===== src/rtl/text_render_pipeline_pkg.sv =====
// Shared constants and types for the text-mode render pipeline:
// screen geometry, pipeline latency, cell field split and the sideband record.
package text_render_pipeline_pkg;

  localparam int COLS        = 80;
  localparam int SCREEN_ROWS = 30;
  localparam int RING_ROWS   = 32;
  localparam int CHAR_W      = 8;
  localparam int CHAR_H      = 16;
  localparam int PIPE_LAT    = 5;

  // A character cell is {attr[7:0], code[7:0]}; attr is {bg[3:0], fg[3:0]}.
  localparam int ATTR_MSB = 15;
  localparam int ATTR_LSB = 8;
  localparam int CODE_MSB = 7;
  localparam int CODE_LSB = 0;

  typedef struct packed {
    logic       hsync;
    logic       vsync;
    logic       active;
    logic [2:0] px;
    logic [3:0] grow;
    logic       cursor;
  } side_t;

  localparam side_t SIDE_RESET = '{hsync: 1'b1, vsync: 1'b1, active: 1'b0,
                                   px: 3'd0, grow: 4'd0, cursor: 1'b0};

endpackage


===== src/rtl/text_addr_gen.sv =====
// Stage 0 of the text pipeline: latches the ring start row once per frame
// and maps screen (col, row) onto a character-buffer address.
module text_addr_gen #(
  parameter int COLS      = 80,
  parameter int RING_ROWS = 32
) (
  input  logic        clk,
  input  logic        reset_n,
  input  logic        i_vsync,
  input  logic [4:0]  i_start_row,
  input  logic [6:0]  i_col,
  input  logic [4:0]  i_scr_row,
  input  logic        i_valid,
  output logic [11:0] o_char_addr,
  output logic        o_vsync_fall
);

  logic        r_vsync_prev;
  logic [4:0]  r_start_row_q;
  logic [5:0]  w_row_sum;
  logic [4:0]  w_ring_row;
  logic [11:0] w_addr;

  assign o_vsync_fall = r_vsync_prev && !i_vsync;

  assign w_row_sum  = {1'b0, i_scr_row} + {1'b0, r_start_row_q};
  assign w_ring_row = (w_row_sum >= 6'(RING_ROWS)) ? 5'(w_row_sum - 6'(RING_ROWS))
                                                   : w_row_sum[4:0];
  assign w_addr     = 12'(w_ring_row) * 12'(COLS) + 12'(i_col);

  // The start row only moves at the start of vsync so a frame never tears.
  always_ff @(posedge clk) begin
    if (!reset_n) begin
      r_vsync_prev  <= 1'b1;
      r_start_row_q <= 5'd0;
      o_char_addr   <= 12'd0;
    end else begin
      r_vsync_prev <= i_vsync;
      if (o_vsync_fall)
        r_start_row_q <= i_start_row;
      o_char_addr <= i_valid ? w_addr : 12'd0;
    end
  end

endmodule


===== src/rtl/text_render_pipeline.sv =====
// Five-clock text-mode renderer: pixel coordinates in, 6-bit RGB out, with
// syncs delayed to match. Optional blinking cursor under `TEXT_CURSOR_EN.
module text_render_pipeline
  import text_render_pipeline_pkg::*;
#(
  parameter int COLS      = 80,
  parameter int RING_ROWS = 32
) (
  input  logic        clk,
  input  logic        reset_n,
  input  logic [9:0]  pixel_x,
  input  logic [9:0]  pixel_y,
  input  logic        video_active,
  input  logic        hsync_in,
  input  logic        vsync_in,
  input  logic [4:0]  start_row,
  output logic [11:0] char_addr,
  input  logic [15:0] char_data,
  output logic [11:0] font_addr,
  input  logic [7:0]  font_data,
  output logic [3:0]  pal_fg_addr,
  output logic [3:0]  pal_bg_addr,
  input  logic [5:0]  pal_fg_data,
  input  logic [5:0]  pal_bg_data,
  input  logic [6:0]  cursor_col,
  input  logic [4:0]  cursor_row,
  input  logic        cursor_on,
  output logic [5:0]  rgb,
  output logic        hsync_out,
  output logic        vsync_out,
  output logic        active_out
);

  localparam int LAST = PIPE_LAT - 2;

  logic       w_issue;
  logic       w_vsync_fall;
  logic       w_cursor_hit;
  logic       w_pix_bit;
  logic       w_sel_fg;
  logic [7:0] w_attr;
  side_t      w_side_in;
  side_t      r_side [PIPE_LAT-1];

  assign w_issue = video_active && (pixel_x < 10'd640);

  text_addr_gen #(
    .COLS      (COLS),
    .RING_ROWS (RING_ROWS)
  ) u_addr_gen (
    .clk          (clk),
    .reset_n      (reset_n),
    .i_vsync      (vsync_in),
    .i_start_row  (start_row),
    .i_col        (pixel_x[9:3]),
    .i_scr_row    (pixel_y[8:4]),
    .i_valid      (w_issue),
    .o_char_addr  (char_addr),
    .o_vsync_fall (w_vsync_fall)
  );

`ifdef TEXT_CURSOR_EN
  logic [4:0] r_blink_cnt;
  logic       w_unused;

  always_ff @(posedge clk) begin
    if (!reset_n)
      r_blink_cnt <= 5'd0;
    else if (w_vsync_fall)
      r_blink_cnt <= r_blink_cnt + 5'd1;
  end

  // Cursor cell is matched in screen coordinates, before the ring offset.
  assign w_cursor_hit = cursor_on && (pixel_x[9:3] == cursor_col) &&
                        (pixel_y[8:4] == cursor_row) && (pixel_y[3:1] == 3'b111) &&
                        r_blink_cnt[4];
  assign w_unused     = pixel_y[9];
`else
  logic w_unused;
  assign w_cursor_hit = 1'b0;
  assign w_unused     = &{1'b0, cursor_col, cursor_row, cursor_on, w_vsync_fall, pixel_y[9]};
`endif

  always_comb begin
    w_side_in        = SIDE_RESET;
    w_side_in.hsync  = hsync_in;
    w_side_in.vsync  = vsync_in;
    w_side_in.active = w_issue;
    w_side_in.px     = pixel_x[2:0];
    w_side_in.grow   = pixel_y[3:0];
    w_side_in.cursor = w_cursor_hit;
  end

  assign w_attr    = char_data[ATTR_MSB:ATTR_LSB];
  assign w_pix_bit = font_data[3'd7 - r_side[LAST].px];
  assign w_sel_fg  = w_pix_bit ^ r_side[LAST].cursor;

  // Sideband rides a shift register so it meets the data at the output stage.
  always_ff @(posedge clk) begin
    if (!reset_n) begin
      for (int i = 0; i < PIPE_LAT - 1; i++)
        r_side[i] <= SIDE_RESET;
      font_addr   <= 12'd0;
      pal_fg_addr <= 4'd0;
      pal_bg_addr <= 4'd0;
      rgb         <= 6'd0;
      hsync_out   <= 1'b1;
      vsync_out   <= 1'b1;
      active_out  <= 1'b0;
    end else begin
      r_side[0] <= w_side_in;
      for (int i = 1; i < PIPE_LAT - 1; i++)
        r_side[i] <= r_side[i-1];
      font_addr   <= {char_data[CODE_MSB:CODE_LSB], r_side[1].grow};
      pal_fg_addr <= w_attr[3:0];
      pal_bg_addr <= w_attr[7:4];
      rgb         <= r_side[LAST].active ? (w_sel_fg ? pal_fg_data : pal_bg_data) : 6'd0;
      hsync_out   <= r_side[LAST].hsync;
      vsync_out   <= r_side[LAST].vsync;
      active_out  <= r_side[LAST].active;
    end
  end

endmodule


===== config.mk =====
export PLATFORM = ihp-sg13g2
export DESIGN_NAME = text_render_pipeline
export DESIGN_NICKNAME = d
export VERILOG_FILES = /design/src/rtl/text_render_pipeline_pkg.sv /design/src/rtl/text_addr_gen.sv /design/src/rtl/text_render_pipeline.sv
export SDC_FILE = /design/constraint.sdc
export NUM_CORES = 1
export LEC_CHECK = 0
export BUFFER_PORTS_ARGS = -buffer_cell sg13g2_buf_2
export CORE_ASPECT_RATIO = 2
export CORE_MARGIN = 25
export CORE_UTILIZATION = 50
export DETAILED_ROUTE_END_ITERATION = 8
export PLACE_DENSITY = 0.79
export SKIP_LAST_GASP = 1
export SLEW_MARGIN = 20
export SYNTH_ARGS = -nofsm -noshare
export SYNTH_HDL_FRONTEND = slang
export SYNTH_SLANG_ARGS = --single-unit

===== constraint.sdc =====
create_clock -name clk -period 2.5 [get_ports clk]
set_clock_uncertainty 0.2 [all_clocks]
set_input_delay 0.25 -clock clk [delete_from_list [all_inputs] [get_ports clk]]
set_output_delay 0.25 -clock clk [all_outputs]
set_load 0.03 [all_outputs]

===== ihp-sg13g2_excerpts/config.mk =====
# From ihp-sg13g2/config.mk (excerpt)
# A value set with ?= is a default, which the design's own settings replace.
export DONT_USE_CELLS += \
sg13g2_lgcp_1 \
sg13g2_sighold \
sg13g2_slgcp_1 \
sg13g2_dfrbp_2
export IO_PLACER_V ?= Metal2
export IO_PLACER_H ?= Metal3
export MIN_ROUTING_LAYER    ?= Metal2
export MAX_ROUTING_LAYER    ?= Metal5

===== ihp-sg13g2_excerpts/tech.lef =====
# From ihp-sg13g2/lef/sg13g2_tech.lef (excerpt)
LAYER Metal2
  TYPE ROUTING ;
  DIRECTION VERTICAL ;
  PITCH 0.48 ;
  WIDTH 0.20 ;
END Metal2
LAYER Metal3
  TYPE ROUTING ;
  DIRECTION HORIZONTAL ;
  PITCH 0.42 ;
  WIDTH 0.20 ;
END Metal3
LAYER Metal4
  TYPE ROUTING ;
  DIRECTION VERTICAL ;
  PITCH 0.48 ;
  WIDTH 0.20 ;
END Metal4
LAYER Metal5
  TYPE ROUTING ;
  DIRECTION HORIZONTAL ;
  PITCH 0.42 ;
  WIDTH 0.20 ;
END Metal5
# From ihp-sg13g2/lef/sg13g2_stdcell.lef (excerpt)
SITE CoreSite
  CLASS CORE ;
  SIZE 0.48 BY 3.78 ;
END CoreSite

===== ihp-sg13g2_excerpts/setRC.tcl =====
# From ihp-sg13g2/setRC.tcl (excerpt)
# Resistance in kohm and capacitance in pF, per um of wire. Final timing uses extracted values instead.
set_layer_rc -layer Metal2 -resistance 2.53519E-03 -capacitance 1.69121E-04
set_layer_rc -layer Metal3 -resistance 1.54329E-03 -capacitance 1.82832E-04
set_layer_rc -layer Metal4 -resistance 6.31424E-04 -capacitance 1.66454E-04
set_layer_rc -layer Metal5 -resistance 6.84051E-04 -capacitance 8.57431E-05
set_wire_rc -signal -resistance 2.07259E-03 -capacitance 1.73072E-04
set_wire_rc -clock -resistance 2.48603E-03 -capacitance 1.44812E-04

===== ihp-sg13g2_excerpts/cells.lib =====
/* Parts of the Liberty data used for synthesis and timing (excerpt, values as in the source). It
   holds, for a selection of cell families, the type with the most instances after synthesis of the
   first run. It also covers part of the worst setup path after synthesis of the first run. Some of
   that path's arcs have their delay table, with only the index points near the path's slews and
   loads. Where several tables fit an arc's edges, the slowest sets its delay; tables that set no
   delay on this path are left out. The other tables are samples, cut to their first index points.
   Everything else is left out. */
/* ihp-sg13g2/lib/sg13g2_stdcell_typ_1p20V_25C.lib */
library (sg13g2_stdcell_typ_1p20V_25C) {
  delay_model : table_lookup;
  capacitive_load_unit (1,pf);
  leakage_power_unit : "1pW";
  time_unit : "1ns";
  voltage_unit : "1V";
  input_threshold_pct_fall : 50;
  input_threshold_pct_rise : 50;
  nom_temperature : 25;
  nom_voltage : 1.2;
  output_threshold_pct_fall : 50;
  output_threshold_pct_rise : 50;
  slew_lower_threshold_pct_fall : 20;
  slew_lower_threshold_pct_rise : 20;
  slew_upper_threshold_pct_fall : 80;
  slew_upper_threshold_pct_rise : 80;
  operating_conditions (sg13g2_stdcell_typ_1p20V_25C) {
    process : 1;
    temperature : 25;
    voltage : 1.2;
  }
  power_lut_template (POWER_7x7ds1) {
    variable_1 : input_transition_time;
    variable_2 : total_output_net_capacitance;
  }
  lu_table_template (TIMING_DELAY_7x7ds1) {
    variable_1 : input_net_transition;
    variable_2 : total_output_net_capacitance;
  }
  power_lut_template (passive_POWER_7x1ds1) {
    variable_1 : input_transition_time;
  }
  cell (sg13g2_a21oi_2) {
    area : 14.5152;
    pin (Y) {
      direction : "output";
      function : "!((A1*A2)+B1)";
      max_capacitance : 0.6;
      timing () {
        related_pin : "A2";
        timing_sense : negative_unate;
        timing_type : combinational;
        cell_fall (TIMING_DELAY_7x7ds1) {
          index_1 ("0.0966, 0.174, 0.3294");
          index_2 ("0.001, 0.0468");
          values ( \
            "0.0687005, 0.175312", \
            "0.0866366, 0.20758", \
            "0.11129, 0.26087" \
          );
        }
      }
    }
    pin (A1) {
      direction : "input";
      capacitance : 0.00581304;
    }
    pin (A2) {
      direction : "input";
      capacitance : 0.00608028;
    }
    pin (B1) {
      direction : "input";
      capacitance : 0.00564011;
    }
  }
  cell (sg13g2_and2_1) {
    area : 9.072;
    cell_leakage_power : 137.61;
    pin (X) {
      direction : "output";
      function : "(A*B)";
      max_capacitance : 0.3;
      internal_power () {
        related_pin : "B";
        rise_power (POWER_7x7ds1) {
          index_1 ("0.0186, 0.0966");
          index_2 ("0.001, 0.0234, 0.039");
          values ( \
            "0.00794628, 0.00835555, 0.00835794", \
            "0.00769558, 0.00806195, 0.00815991" \
          );
        }
      }
    }
    pin (A) {
      direction : "input";
      capacitance : 0.00254256;
    }
    pin (B) {
      direction : "input";
      capacitance : 0.00253612;
    }
  }
  cell (sg13g2_buf_8) {
    area : 23.5872;
    pin (X) {
      direction : "output";
      function : "A";
      max_capacitance : 2.4;
      timing () {
        related_pin : "A";
        timing_sense : positive_unate;
        timing_type : combinational;
        cell_rise (TIMING_DELAY_7x7ds1) {
          index_1 ("0.0186, 0.0966");
          index_2 ("0.001, 0.1872, 0.312");
          values ( \
            "0.0558704, 0.128711, 0.172578", \
            "0.0936785, 0.167695, 0.211413" \
          );
        }
      }
    }
    pin (A) {
      direction : "input";
      capacitance : 0.00856578;
    }
  }
  cell (sg13g2_dfrbpq_1) {
    area : 48.9888;
    cell_leakage_power : 510.516;
    pin (Q) {
      direction : "output";
      function : "IQ";
      max_capacitance : 0.3;
    }
    pin (CLK) {
      direction : "input";
      capacitance : 0.00276968;
      internal_power () {
        rise_power (passive_POWER_7x1ds1) {
          index_1 ("0.0186, 0.0966");
          values ( \
            "0.0110468, 0.0106605" \
          );
        }
      }
    }
    pin (D) {
      direction : "input";
      capacitance : 0.00141962;
    }
    pin (RESET_B) {
      direction : "input";
      capacitance : 0.00508666;
    }
    ff (IQ,IQN) {
      clear : "RESET_B'";
      clocked_on : "CLK";
      next_state : "D";
    }
  }
  cell (sg13g2_nor2_2) {
    area : 10.8864;
    pin (Y) {
      direction : "output";
      function : "!(A+B)";
      max_capacitance : 0.3;
      timing () {
        related_pin : "A";
        timing_sense : negative_unate;
        timing_type : combinational;
        cell_rise (TIMING_DELAY_7x7ds1) {
          index_1 ("0.0186, 0.0966, 0.174, 0.3294");
          index_2 ("0.001, 0.0234, 0.039");
          values ( \
            "0.0393946, 0.106203, 0.15156", \
            "0.0627281, 0.136898, 0.183051", \
            "0.0745904, 0.16073, 0.209575", \
            "0.0886413, 0.198483, 0.254663" \
          );
        }
      }
    }
    pin (A) {
      direction : "input";
      capacitance : 0.00580332;
    }
    pin (B) {
      direction : "input";
      capacitance : 0.00560432;
    }
  }
  cell (sg13g2_nor4_2) {
    area : 21.7728;
    pin (Y) {
      direction : "output";
      function : "!(A+B+C+D)";
      max_capacitance : 0.6;
      timing () {
        related_pin : "A";
        timing_sense : negative_unate;
        timing_type : combinational;
        cell_rise (TIMING_DELAY_7x7ds1) {
          index_1 ("0.0186, 0.0966, 0.174");
          index_2 ("0.001, 0.0468");
          values ( \
            "0.111204, 0.386114", \
            "0.13666, 0.41212", \
            "0.153314, 0.431654" \
          );
        }
      }
    }
    pin (A) {
      direction : "input";
      capacitance : 0.00575888;
    }
    pin (B) {
      direction : "input";
      capacitance : 0.00571716;
    }
    pin (C) {
      direction : "input";
      capacitance : 0.00567206;
    }
    pin (D) {
      direction : "input";
      capacitance : 0.00553397;
    }
  }
  cell (sg13g2_o21ai_1) {
    area : 9.072;
    pin (Y) {
      direction : "output";
      function : "!((A1+A2)*B1)";
      max_capacitance : 0.3;
      timing () {
        related_pin : "A2";
        timing_sense : negative_unate;
        timing_type : combinational;
        cell_rise (TIMING_DELAY_7x7ds1) {
          index_1 ("0.0186, 0.0966, 0.174");
          index_2 ("0.001, 0.0234");
          values ( \
            "0.0584838, 0.216364", \
            "0.0878974, 0.251992", \
            "0.108542, 0.286795" \
          );
        }
      }
    }
    pin (A1) {
      direction : "input";
      capacitance : 0.00337155;
    }
    pin (A2) {
      direction : "input";
      capacitance : 0.0033406;
    }
    pin (B1) {
      direction : "input";
      capacitance : 0.00320963;
    }
  }
  cell (sg13g2_xnor2_1) {
    area : 14.5152;
    cell_leakage_power : 194.767;
    pin (Y) {
      direction : "output";
      function : "!(A^B)";
      max_capacitance : 0.3;
      timing () {
        related_pin : "A";
        timing_sense : positive_unate;
        timing_type : combinational;
        when : "B";
        cell_fall (TIMING_DELAY_7x7ds1) {
          index_1 ("0.0186, 0.0966, 0.174, 0.3294");
          index_2 ("0.001, 0.0234");
          values ( \
            "0.071193, 0.16795", \
            "0.106734, 0.203694", \
            "0.130174, 0.227612", \
            "0.163839, 0.262362" \
          );
        }
      }
    }
    pin (A) {
      direction : "input";
      capacitance : 0.00562179;
    }
    pin (B) {
      direction : "input";
      capacitance : 0.00508831;
    }
  }
}

# --- Yosys cells after proc, flatten, opt, wreduce, memory -nomap -nowiden ---
# Memory sizes are Yosys's and may differ from the RTL's.
# Cells that the tools add are included.
word_totals:
  register_bits: 47
  mem_bits_rw: 44
  in_bits: 79
  output_inout_bits: 41
  elab_cells: 39
  memories: 1
memory_table:
  columns: ["memory", "depth", "word_bits", "read_ports", "rd_ports_with_merged_regs", "write_ports", "line_no", "source"]
  rows:
  - ["r_side", 4, 11, 4, 0, 4, "text_render_pipeline.sv:43", "side_t r_side [PIPE_LAT-1];"]
op_classes:
  n_addsub: 4
  multipliers: 1
  magnitude_cmp: 3
  n_mux: 10
  n_bitwise: 5
  n_reduce_logical: 5
op_table:
  columns: ["operator", "n"]
  rows:
  - ["11-bit two-way mux", 4]
  - ["12-bit by 7-bit adder with 12-bit output", 1]
  - ["10-bit less-than comparator, second input constant", 1]
  - ["5-bit by 3-bit multiplier with 8-bit output, second input constant", 1]
  - ["5-bit by 5-bit adder with 6-bit output", 1]
  - ["6-bit greater-or-equal comparator, second input constant", 1]
  - ["6-bit two-way mux", 1]
  - ["5-bit two-way mux", 1]
  - ["5-bit by 1-bit subtractor with 5-bit output, second input constant", 1]
  - ["3-bit by 4-bit less-than comparator with 1-bit output, second input constant", 1]
  - ["1-bit bitwise OR", 4]
  - ["2-bit AND reduction", 2]
  - ["1-bit binary-select mux with 3-bit select", 1]
  - ["1-bit two-way mux", 3]
  - ["3-bit subtractor, first input constant", 1]
  - ["1-bit logical AND", 2]
  - ["1-bit zero test", 1]
  - ["1-bit XOR", 1]

# --- Depth between registers and ports, before layout ---
# Gate-level depths: netlist of the first run.
# An unclocked memory read counts as a cell.
depth:
  ltp_word: 6
  depth_mapped: 10
  depth_no_buf: 9

# --- Cells and area by module ---
# A second synthesis of the first run with hierarchy kept.
unflattened:
  cells_unflattened: 344
  area_unflattened_um2: 6649.6
by_module_without_submodules:
  columns: ["mod", "instances", "cells_each", "area_each_um2", "seq_area_each_um2"]
  rows:
  - ["text_render_pipeline", 1, 153, 3924.5, 2988.3]
  - ["text_addr_gen", 1, 191, 2725.1, 881.8]

# --- Worst setup path before layout of the first run ---
# No wires, ideal clock.
synth_timing:
  kind: "input-to-reg"
  startpoint: "input port pixel_y[4]"
  endpoint: "register u_addr_gen.o_char_addr[10]"
  t_arrival_ns: 1.594
  required_time_ns: 2.178
  path_slack_ns: 0.585
  stages: 10
  cell_sequence: "buf_8 a22oi_1 o21ai_1 a21oi_2 xnor2_1 nor2_2 a21oi_1 nor4_2 xnor2_1 nor2_1"
synth_between:
  elab_chain_cells: 5
synth_lines:
  columns: ["item", "line_no", "source"]
  rows:
  - ["start: declaration", "text_render_pipeline.sv:12", "input logic [9:0] pixel_y,"]
  - ["5-bit by 5-bit adder with 6-bit output (*)", "text_addr_gen.sv:26", "assign w_row_sum = {1'b0, i_scr_row} + {1'b0, r_start_row_q};"]
  - ["5-bit by 1-bit subtractor with 5-bit output / 6-bit greater-or-equal comparator (equally long branches)", "text_addr_gen.sv:27", "assign w_ring_row = (w_row_sum >= 6'(RING_ROWS)) ? 5'(w_row_sum - 6'(RING_ROWS))"]
  - ["5-bit two-way mux (*)", "text_addr_gen.sv:27", null]
  - ["5-bit by 3-bit multiplier with 8-bit output (*)", "text_addr_gen.sv:29", "assign w_addr = 12'(w_ring_row) * 12'(COLS) + 12'(i_col);"]
  - ["12-bit by 7-bit adder with 12-bit output (*)", "text_addr_gen.sv:29", null]
  - ["end signal: assignment", "text_addr_gen.sv:41", "o_char_addr <= i_valid ? w_addr : 12'd0;"]
  - ["end: declaration", "text_addr_gen.sv:14", "output logic [11:0] o_char_addr,"]
# Every way passes the cells marked *; elsewhere a longest branch is shown, timed or not.
# A chain may end at the register's enable or synchronous reset.

# --- Worst setup path in the final report of the first run ---
layout_timing:
  startpoint: "register u_addr_gen.r_start_row_q[0]"
  endpoint: "register u_addr_gen.o_char_addr[11]"
layout_between:
  elab_chain_cells: 5
layout_lines:
  columns: ["item", "line_no", "source"]
  rows:
  - ["start: declaration", "text_addr_gen.sv:19", "logic [4:0] r_start_row_q;"]
  - ["start signal: assignment", "text_addr_gen.sv:40", "r_start_row_q <= i_start_row;"]
  - ["5-bit by 5-bit adder with 6-bit output (*)", "text_addr_gen.sv:26", null]
  - ["5-bit by 1-bit subtractor with 5-bit output / 6-bit greater-or-equal comparator (equally long branches)", "text_addr_gen.sv:27", null]
  - ["5-bit two-way mux (*)", "text_addr_gen.sv:27", null]
  - ["5-bit by 3-bit multiplier with 8-bit output (*)", "text_addr_gen.sv:29", null]
  - ["12-bit by 7-bit adder with 12-bit output (*)", "text_addr_gen.sv:29", null]
# Marked as above.

# --- The excerpt's cells in the synthesized netlist of the first run ---
synth_cell_usage:
  columns: ["cell", "n", "total_area_um2"]
  rows:
  - ["dfrbpq_1", 78, 3821.1]
  - ["and2_1", 59, 535.2]
  - ["xnor2_1", 22, 319.3]
  - ["o21ai_1", 19, 172.4]
  - ["buf_8", 2, 47.2]
  - ["nor4_2", 1, 21.8]
  - ["a21oi_2", 1, 14.5]
  - ["nor2_2", 1, 10.9]
  - ["other types (22)", 138, 1411.5]
  - ["total", 321, 6353.9]

# --- Worst setup path after synthesis of the first run, arc by arc ---
# No wires, ideal clock.
synth_launch:
  kind: "input-to-reg"
  port_arrival_ns: 0.2500
synth_path_arcs:
  columns: ["cell", "arc", "edges", "input_slew_ns", "load_pF", "cell_delay_ns", "out_arrival_ns"]
  rows:
  - ["buf_8", "A to X", "rise to rise", 0.0000, 0.0326, 0.0592, 0.3092]
  - ["a22oi_1", "A2 to Y", "rise to fall", 0.0288, 0.0116, 0.0975, 0.4067]
  - ["o21ai_1", "A2 to Y", "fall to rise", 0.1040, 0.0211, 0.2382, 0.6449]
  - ["a21oi_2", "A2 to Y", "rise to fall", 0.2422, 0.0292, 0.1797, 0.8246]
  - ["xnor2_1", "A to Y", "fall to fall", 0.1262, 0.0201, 0.1986, 1.0232]
  - ["nor2_2", "A to Y", "fall to rise", 0.1441, 0.0132, 0.1143, 1.1375]
  - ["a21oi_1", "A2 to Y", "rise to fall", 0.0930, 0.0058, 0.0933, 1.2308]
  - ["nor4_2", "A to Y", "fall to rise", 0.0847, 0.0117, 0.1972, 1.4280]
  - ["xnor2_1", "A to Y", "rise to rise", 0.1639, 0.0030, 0.1286, 1.5565]
  - ["nor2_1", "B to Y", "rise to fall", 0.0698, 0.0014, 0.0372, 1.5937]
synth_capture:
  t_arrival_ns: 1.5937
  required_time_ns: 2.1784
  path_slack_ns: 0.5847

==> qor.yml, run 1 <==
sta:
  tightest_slew_ns: 0.382
  fmax_ghz: 0.442
  hold_violations: 0
  period_needed_ns: 2.26
  fin_setup_tns_ns: 0
  setup_viol: 0
  fin_crit_sh_pct: 90.5
  drv_fanout: 1
  whs_ns: 0.0172
  maxSlewHeadroom_pct: 84.8
  rsz0062_at_grt: "false"
  slew_violations: 0
clock_network:
  clock_latency_ns: 0.29
  cts_sinks: 78
  cts_buffers: 17
  cts_resized: 0
  postCtsSetupRepairBufs: 0
  clkSlewWorstSetupHoldPaths_ns: 0.03
  hold_buffers: 30
  ctsRootBufferMaster: "buf_8"
  cts_buffer_depth: 2
  ctsHtreeMaxLevel: 4
  cts_tree: "done"
setup_path:
  timing.rr.start: "u_addr_gen.r_start_row_q[0]$_SDFFE_PN0P_"
  start_kind: "flop"
  r2r_cells: 9
  r2r_end: "u_addr_gen.o_char_addr[11]$_SDFF_PN0_"
  crit_family: "compound AO/OA/AOI/OAI gates"
  max_stage_delay_ns: 0.34
  worstPathArrival_ns: 2.22
  path_class: "flop to flop"
  crit_slowest_cell: "o21ai_1"
  cp_common_cell: "a22oi_1"
  path_cells: "a22oi_1, o21ai_1, a21oi_2, xnor2_1, nor2_2, a21oi_1, nor4_2, a22oi_1, nor2_1"
  worst-path-stages: 9
  crit_path_end: "u_addr_gen.o_char_addr[11]$_SDFF_PN0_"
  crit_start: "u_addr_gen.r_start_row_q[0]$_SDFFE_PN0P_"
  crit_fanout: 8
  critPathBufInv: 0
  cp.required_ns: 2.46
  end_kind: "flop"
  ff2ff_setup_slack_ns: 0.24
power:
  clkPwrFrac_pct: 39.3
  p_per_area_nw_per_um2: 378
  power_leakage_nw: 276
  pwr-share-seq_pct: 50.9
  power_switching_mw: 0.573
  internal_power_mw: 2.84
  comb_power_share_pct: 9.7
  irDropWorstVdd_mv: 2.39
  swShare_pct: 16.8
finish:
  final_core_util_pct: 73.6
  layout-drive-gt1-share_pct: 22.9
  final_area_sq_um: 9040
  nNetsFinal: 625
  antenna_cells: 0
  syn_to_final_growth_pct: 42.3
placement:
  postPlaceCellArea_sq_um: 7790
  hpwl_um: 9420
  gp_congestion: 0.563
  io_buffers: 105
synth:
  yosysSeqAreaShare_pct: 60.1
  yosysTopAreaCellShare_pct: 60.1
  ys_seq_elements: 78
  synth_area_leaders: "dfrbpq_1 60%, and2_1 8.4%, xnor2_1 5.0%, mux2_1 4.0%, o21ai_1 2.7%"
  syn-cell-area_sq_um: 6350
  ys_warn_count: 1
  netlist.top_cell.by_area: "dfrbpq_1"
  syn_avg_cell_area_sq_um: 19.8
  syn_inst: 321
  synth_cell_types: 30
die:
  pin_count: 120
  die_h_um: 209
  coreArea_sq_um: 12300
  taps: 0
  num_rows: 41
  die_w_um: 130
  initial_core_util_pct: 51.8
  die_area_sq_um: 27200
grt:
  antenna_found_initial: 0
  grt_max_degree: 17
  overflow: 0
  grt_pass1_vias: 2804
  grt_usage_pct: 6.55
  grt_pass1_wl_um: 19500
run_status:
  violations: "fanout limit"
  outcome: "complete, but fails checks"
detailed_routing:
  drt-total-wl_um: 12500
  drc: 0
  wl_per_cell_um: 22.9
  final_antenna_net_count: 0
  first_pass_iters: 4
  via_count: 2693
  viasPerCell: 4.93
  drt_first_iter_violations: 120
job:
  drv_cap: 0
worst_hold_path:
  hp-class: "primary input to flop"
  worstHoldPathCells: 4
[cells in the final DEF (no fill, tap or decap), types with 4 or more instances in the layout]
cell	count
buf_16	16
tiehi	78
or2_1	5
nor3_1	7
o21ai_1	19
mux2_1	14
a21oi_1	11
nand2b_1	12
nand2_1	13
nand4_1	4
xor2_1	5
buf_2	105
buf_1	12
dlygate4sd3_1	30
nor2_1	18
dfrbpq_1	78
inv_1	10
and2_1	59
xnor2_1	22
a22oi_1	4
[Yosys cell counts]
cell and number:
inv_1 8, nor2_1 18, o21ai_1 19, a221oi_1 2, nor4_2 1, nand3b_1 2
and3_1 3, a21o_1 3, nand3_1 3, xnor2_1 22, nand2b_1 12, mux4_1 2
nor2b_1 1, nor2_2 1, xor2_1 5, a22oi_1 4, buf_8 2, nor3_1 7
or2_1 5, mux2_1 14, nor4_1 3, nand4_1 4, tiehi 1, nand2_1 13
dfrbpq_1 78, and2_1 59, a21oi_1 11, buf_1 16, or3_1 1, a21oi_2 1
[tightest hold or removal path: cells and delay by family]
family,cells,cell delay [ns]
buffers and inverters,1,0.06
and+or+nand+nor,2,0.11
AOI/OAI and AO/OA,1,0.05
[routing by layer]
metal	global-route usage [%]	routed length, um	vias up
Metal1	-	-	1505
Metal2	18.0	7380	1140
Metal3	9.20	4890	48
Metal4	0	226	0
Metal5	0	0	-
[per-stage QoR]
| stage | instances | total power [mW] | worst slack [ns] |
|---|---|---|---|
| after floorplan | 398 | 1.96 | 0.585 |
| after global placement | 497 | 2.04 | 0.341 |
| after detailed placement | 497 | 2.05 | 0.211 |
| after CTS | 546 | 3.44 | 0.256 |
| after global routing | 546 | 3.52 | 0.0897 |
| final | 546 | 3.42 | 0.238 |
[how the worst min path moves through the flow]
stage	start	to	slack [ns]
3_3_place_gp	r_side[0][13]$_SDFF_PN0_	font_addr[1]$_SDFF_PN0_	0.05
6_report	start_row[2]	u_addr_gen.r_start_row_q[2]$_SDFFE_PN0P_	0.02
5_1_grt	pal_fg_data[1]	rgb[1]$_SDFF_PN0_	0.001
3_5_place_dp	r_side[0][17]$_SDFF_PN0_	r_side[0][28]$_SDFF_PN0_	0.05
2_1_floorplan	r_side[0][12]$_SDFF_PN0_	font_addr[0]$_SDFF_PN0_	0.05
4_1_cts	start_row[2]	u_addr_gen.r_start_row_q[2]$_SDFFE_PN0P_	0.003
[area by class of cell]
class,count,area [sq um]
tie,78,566
clock inverter,2,10.9
inverter,8,43.5
timing repair buffer,147,1530
multi-input combinational,216,2320
clock buffer,17,749
sequential,78,3820
fill,524,3240
[kinds of logic (layout without fill, tap and decap cells)]
logic type	count (synthesis)	after routing	synth area share (%)
simple gates	133	133	18.9
flops	78	78	60.1
compound gates	40	40	6.25
xor+xnor	27	27	6.17
buf+inv	26	174	3.26
mux	16	16	5.20
other cells	1	78	0.114
[flip-flops by register name, indices dropped and copies added, names as in the netlist]
name	cells
r_side	32
hsync_out	1
pal_bg_addr	4
active_out	1
u_addr_gen.o_char_addr	12
font_addr	12
pal_fg_addr	4
rgb	6
u_addr_gen.r_start_row_q	5
vsync_out	1
[power groups by stage]
stage          Clock (mW)  Combinational (mW)  Sequential (mW)
2_1_floorplan           0               0.188             1.77
3_3_place_gp            0               0.289             1.75
3_5_place_dp            0               0.299             1.75
4_1_cts              1.37               0.329             1.74
5_1_grt              1.42               0.364             1.74
6_report             1.34               0.332             1.74
Power figures use the tool's default switching activity.
==> inputs of run 2 (changes only) <==
- HOLD_SLACK_MARGIN: unset -> 0.1
==> run 2 against run 1 <==
  * The run still ends with fanout limit unresolved
  * First-iteration DRC count increased by 15%
  * Via count increased by 13%
  * Combinational power increased by 16%
  * Routed wire length increased by 16%
  * Sequential power about the same
  * Critical path depth unchanged
  * Maximum frequency increased by 0.31%
  * Non-clock buffer count increased by 56
  * Setup slack improved by 0.0069 ns
  * Count of clock-buffer cells in the layout unchanged
  * Global-route usage increased by 0.91 points
  * Core utilization increased by 7.5 points
  * Largest power group unchanged
==> qor.yml, run 2 (same netlist as run 1, synthesis figures left out) <==
run_status:
  outcome: "complete, but fails checks"
  violations: "fanout limit"
setup_path:
  worstPathArrival_ns: 2.22  # about the same
  cp_common_cell: "a22oi_1"
  cp.required_ns: 2.47  # about the same
  critPathBufInv: 0  # unchanged
  start_kind: "flop"
  ff2ff_setup_slack_ns: 0.25  # about the same
  crit_slowest_cell: "o21ai_1"
  worst-path-stages: 9  # unchanged
  timing.rr.start: "u_addr_gen.r_start_row_q[0]$_SDFFE_PN0P_"
  crit_family: "compound AO/OA/AOI/OAI gates"
  r2r_cells: 9  # unchanged
  path_class: "flop to flop"
  crit_fanout: 8  # unchanged
  crit_start: "u_addr_gen.r_start_row_q[0]$_SDFFE_PN0P_"
  r2r_end: "u_addr_gen.o_char_addr[11]$_SDFF_PN0_"
  crit_path_end: "u_addr_gen.o_char_addr[11]$_SDFF_PN0_"
  path_cells: "a22oi_1, o21ai_1, a21oi_2, xnor2_1, nor2_2, a21oi_1, nor4_2, a22oi_1, nor2_1"
  max_stage_delay_ns: 0.34  # about the same
  end_kind: "flop"
sta:
  fin_setup_tns_ns: 0  # unchanged
  hold_violations: 0  # unchanged
  whs_ns: 0.172  # +0.155 ns
  fin_crit_sh_pct: 90.2  # -0.28 points
  drv_fanout: 1  # unchanged
  slew_violations: 0  # unchanged
  maxSlewHeadroom_pct: 84.7  # about the same
  period_needed_ns: 2.25  # -0.00689 ns
  rsz0062_at_grt: "false"
  tightest_slew_ns: 0.383  # +0.00111 ns
  fmax_ghz: 0.443  # +0.31%
  worst_slack_ns: 0.245  # +0.00689 ns
  setup_viol: 0  # unchanged
power:
  irDropWorstVdd_mv: 3.66  # +53%
  p_per_area_nw_per_um2: 350  # -7.5%
  power_leakage_nw: 248  # -10%
grt:
  grt_max_degree: 17  # unchanged
  antenna_found_initial: 0  # unchanged
  grt_usage_pct: 7.47  # +0.91 points
  grt_pass1_wl_um: 22300  # +15%
  grt_pass1_vias: 3131  # +12%
  overflow: 0  # unchanged
clock_network:
  cts_tree: "done"
  cts_buffer_depth: 2  # unchanged
  clkSlewWorstSetupHoldPaths_ns: 0.03  # about the same
  cts_sinks: 78  # unchanged
  postCtsSetupRepairBufs: 0  # unchanged
  ctsRootBufferMaster: "buf_8"
  clock_latency_ns: 0.30  # about the same
  cts_buffers: 17  # unchanged
  ctsHtreeMaxLevel: 4  # unchanged
worst_hold_path:
  worstHoldPathCells: 2  # -2
  hp-class: "flop to flop"
job:
  drv_cap: 0  # unchanged
detailed_routing:
  drc: 0  # unchanged
  wl_per_cell_um: 24.1  # +5.3%
  final_antenna_net_count: 0  # unchanged
  via_count: 3044  # +13%
  viasPerCell: 5.06  # +2.5%
  first_pass_iters: 4  # unchanged
  drt-total-wl_um: 14500  # +16%
  drt_first_iter_violations: 138  # +15%
die:
  initial_core_util_pct: 51.8  # unchanged
  coreArea_sq_um: 12300  # unchanged
  die_area_sq_um: 27200  # unchanged
  die_h_um: 209  # unchanged
  pin_count: 120  # unchanged
  die_w_um: 130  # unchanged
  num_rows: 41  # unchanged
  taps: 0  # unchanged
placement:
  post-place-ws_ns: 0.211  # unchanged
  gp_congestion: 0.563  # unchanged
  io_buffers: 105  # unchanged
  postPlaceCellArea_sq_um: 7790  # unchanged
  hpwl_um: 9420  # unchanged
finish:
  syn_to_final_growth_pct: 56.7
  top_register: "r_side"
  final_area_sq_um: 9950  # +10%
  final_cell_mix: "105 x buf_2, 86 x dlygate4sd3_1, 78 x dfrbpq_1, 78 x tiehi, 59 x and2_1"
  layout-drive-gt1-share_pct: 20.8  # -2.1 points
  largest_reg_flops: 32  # unchanged
  layout_commonest_cell: "buf_2"
  reg_top3: "r_side: 32 flops, font_addr: 12 flops, u_addr_gen.o_char_addr: 12 flops"
  fillers: 428  # -18%
  nNetsFinal: 681  # +9.0%
  antenna_cells: 0  # unchanged
==> run 2: through the flow <==
| stage | utilization (%) | std cells | power [mW] |
|---|---|---|---|
| final | 81.1 | 602 | 3.48 |
| after global routing | 81.1 | 602 | 3.58 |
| after CTS | 81.1 | 602 | 3.48 |
| after detailed placement | 63.5 | 497 | 2.05 |
| after global placement | 63.5 | 497 | 2.04 |
| after floorplan | - | 398 | 1.96 |
==> run 2: what timing repair did <==
action,CTS,global route
endpoints found under the setup margin,0,0
resized for setup,0,0
hold endpoints to repair,75,0
hold buffers,86,0
==> run 2: worst min path at each step <==
stage / from / end / slack, ns
final: r_side[0][41]$_SDFF_PN0_ / active_out$_SDFF_PN0_ / 0.17
after global routing: r_side[0][41]$_SDFF_PN0_ / active_out$_SDFF_PN0_ / 0.19
after CTS: r_side[0][41]$_SDFF_PN0_ / active_out$_SDFF_PN0_ / 0.14
after detailed placement: r_side[0][17]$_SDFF_PN0_ / r_side[0][28]$_SDFF_PN0_ / 0.05
after global placement: r_side[0][13]$_SDFF_PN0_ / font_addr[1]$_SDFF_PN0_ / 0.05
after floorplan: r_side[0][12]$_SDFF_PN0_ / font_addr[0]$_SDFF_PN0_ / 0.05
==> run 2: area by class of cell <==
cell class                 count  area [sq um]  share of cell area [%]
clock buffer                  17           749                    7.53
clock inverter                 2          10.9                   0.109
inverter                       8          43.5                   0.437
multi-input combinational    216          2320                    23.3
sequential                    78          3820                    38.4
tie                           78           566                    5.69
timing repair buffer         203          2440                    24.6
==> run 2: tightest hold or removal path: cells and delay by family (launching register included) <==
kind                   cells  cell delay [ns]
buffers and inverters      1             0.09
flip-flops                 1             0.18
AND/OR/NAND/NOR            1             0.05
==> run 2: power breakdown <==
part | total [mW] | internal (mW) | switching [mW]
clock | 1.35 | 0.958 | 0.395
combinational | 0.386 | 0.199 | 0.187
sequential | 1.74 | 1.73 | 0.0125
==> run 2: per-layer routing <==
metal / up-vias / wire (um) / share of wire, % / GRT usage, %
Metal1: 1616 / - / - / -
Metal4: 0 / 364 / 2.5 / 0
Metal3: 62 / 5490 / 38 / 9.85
Metal2: 1366 / 8660 / 60 / 21.4
Metal5: - / 0 / 0 / 0
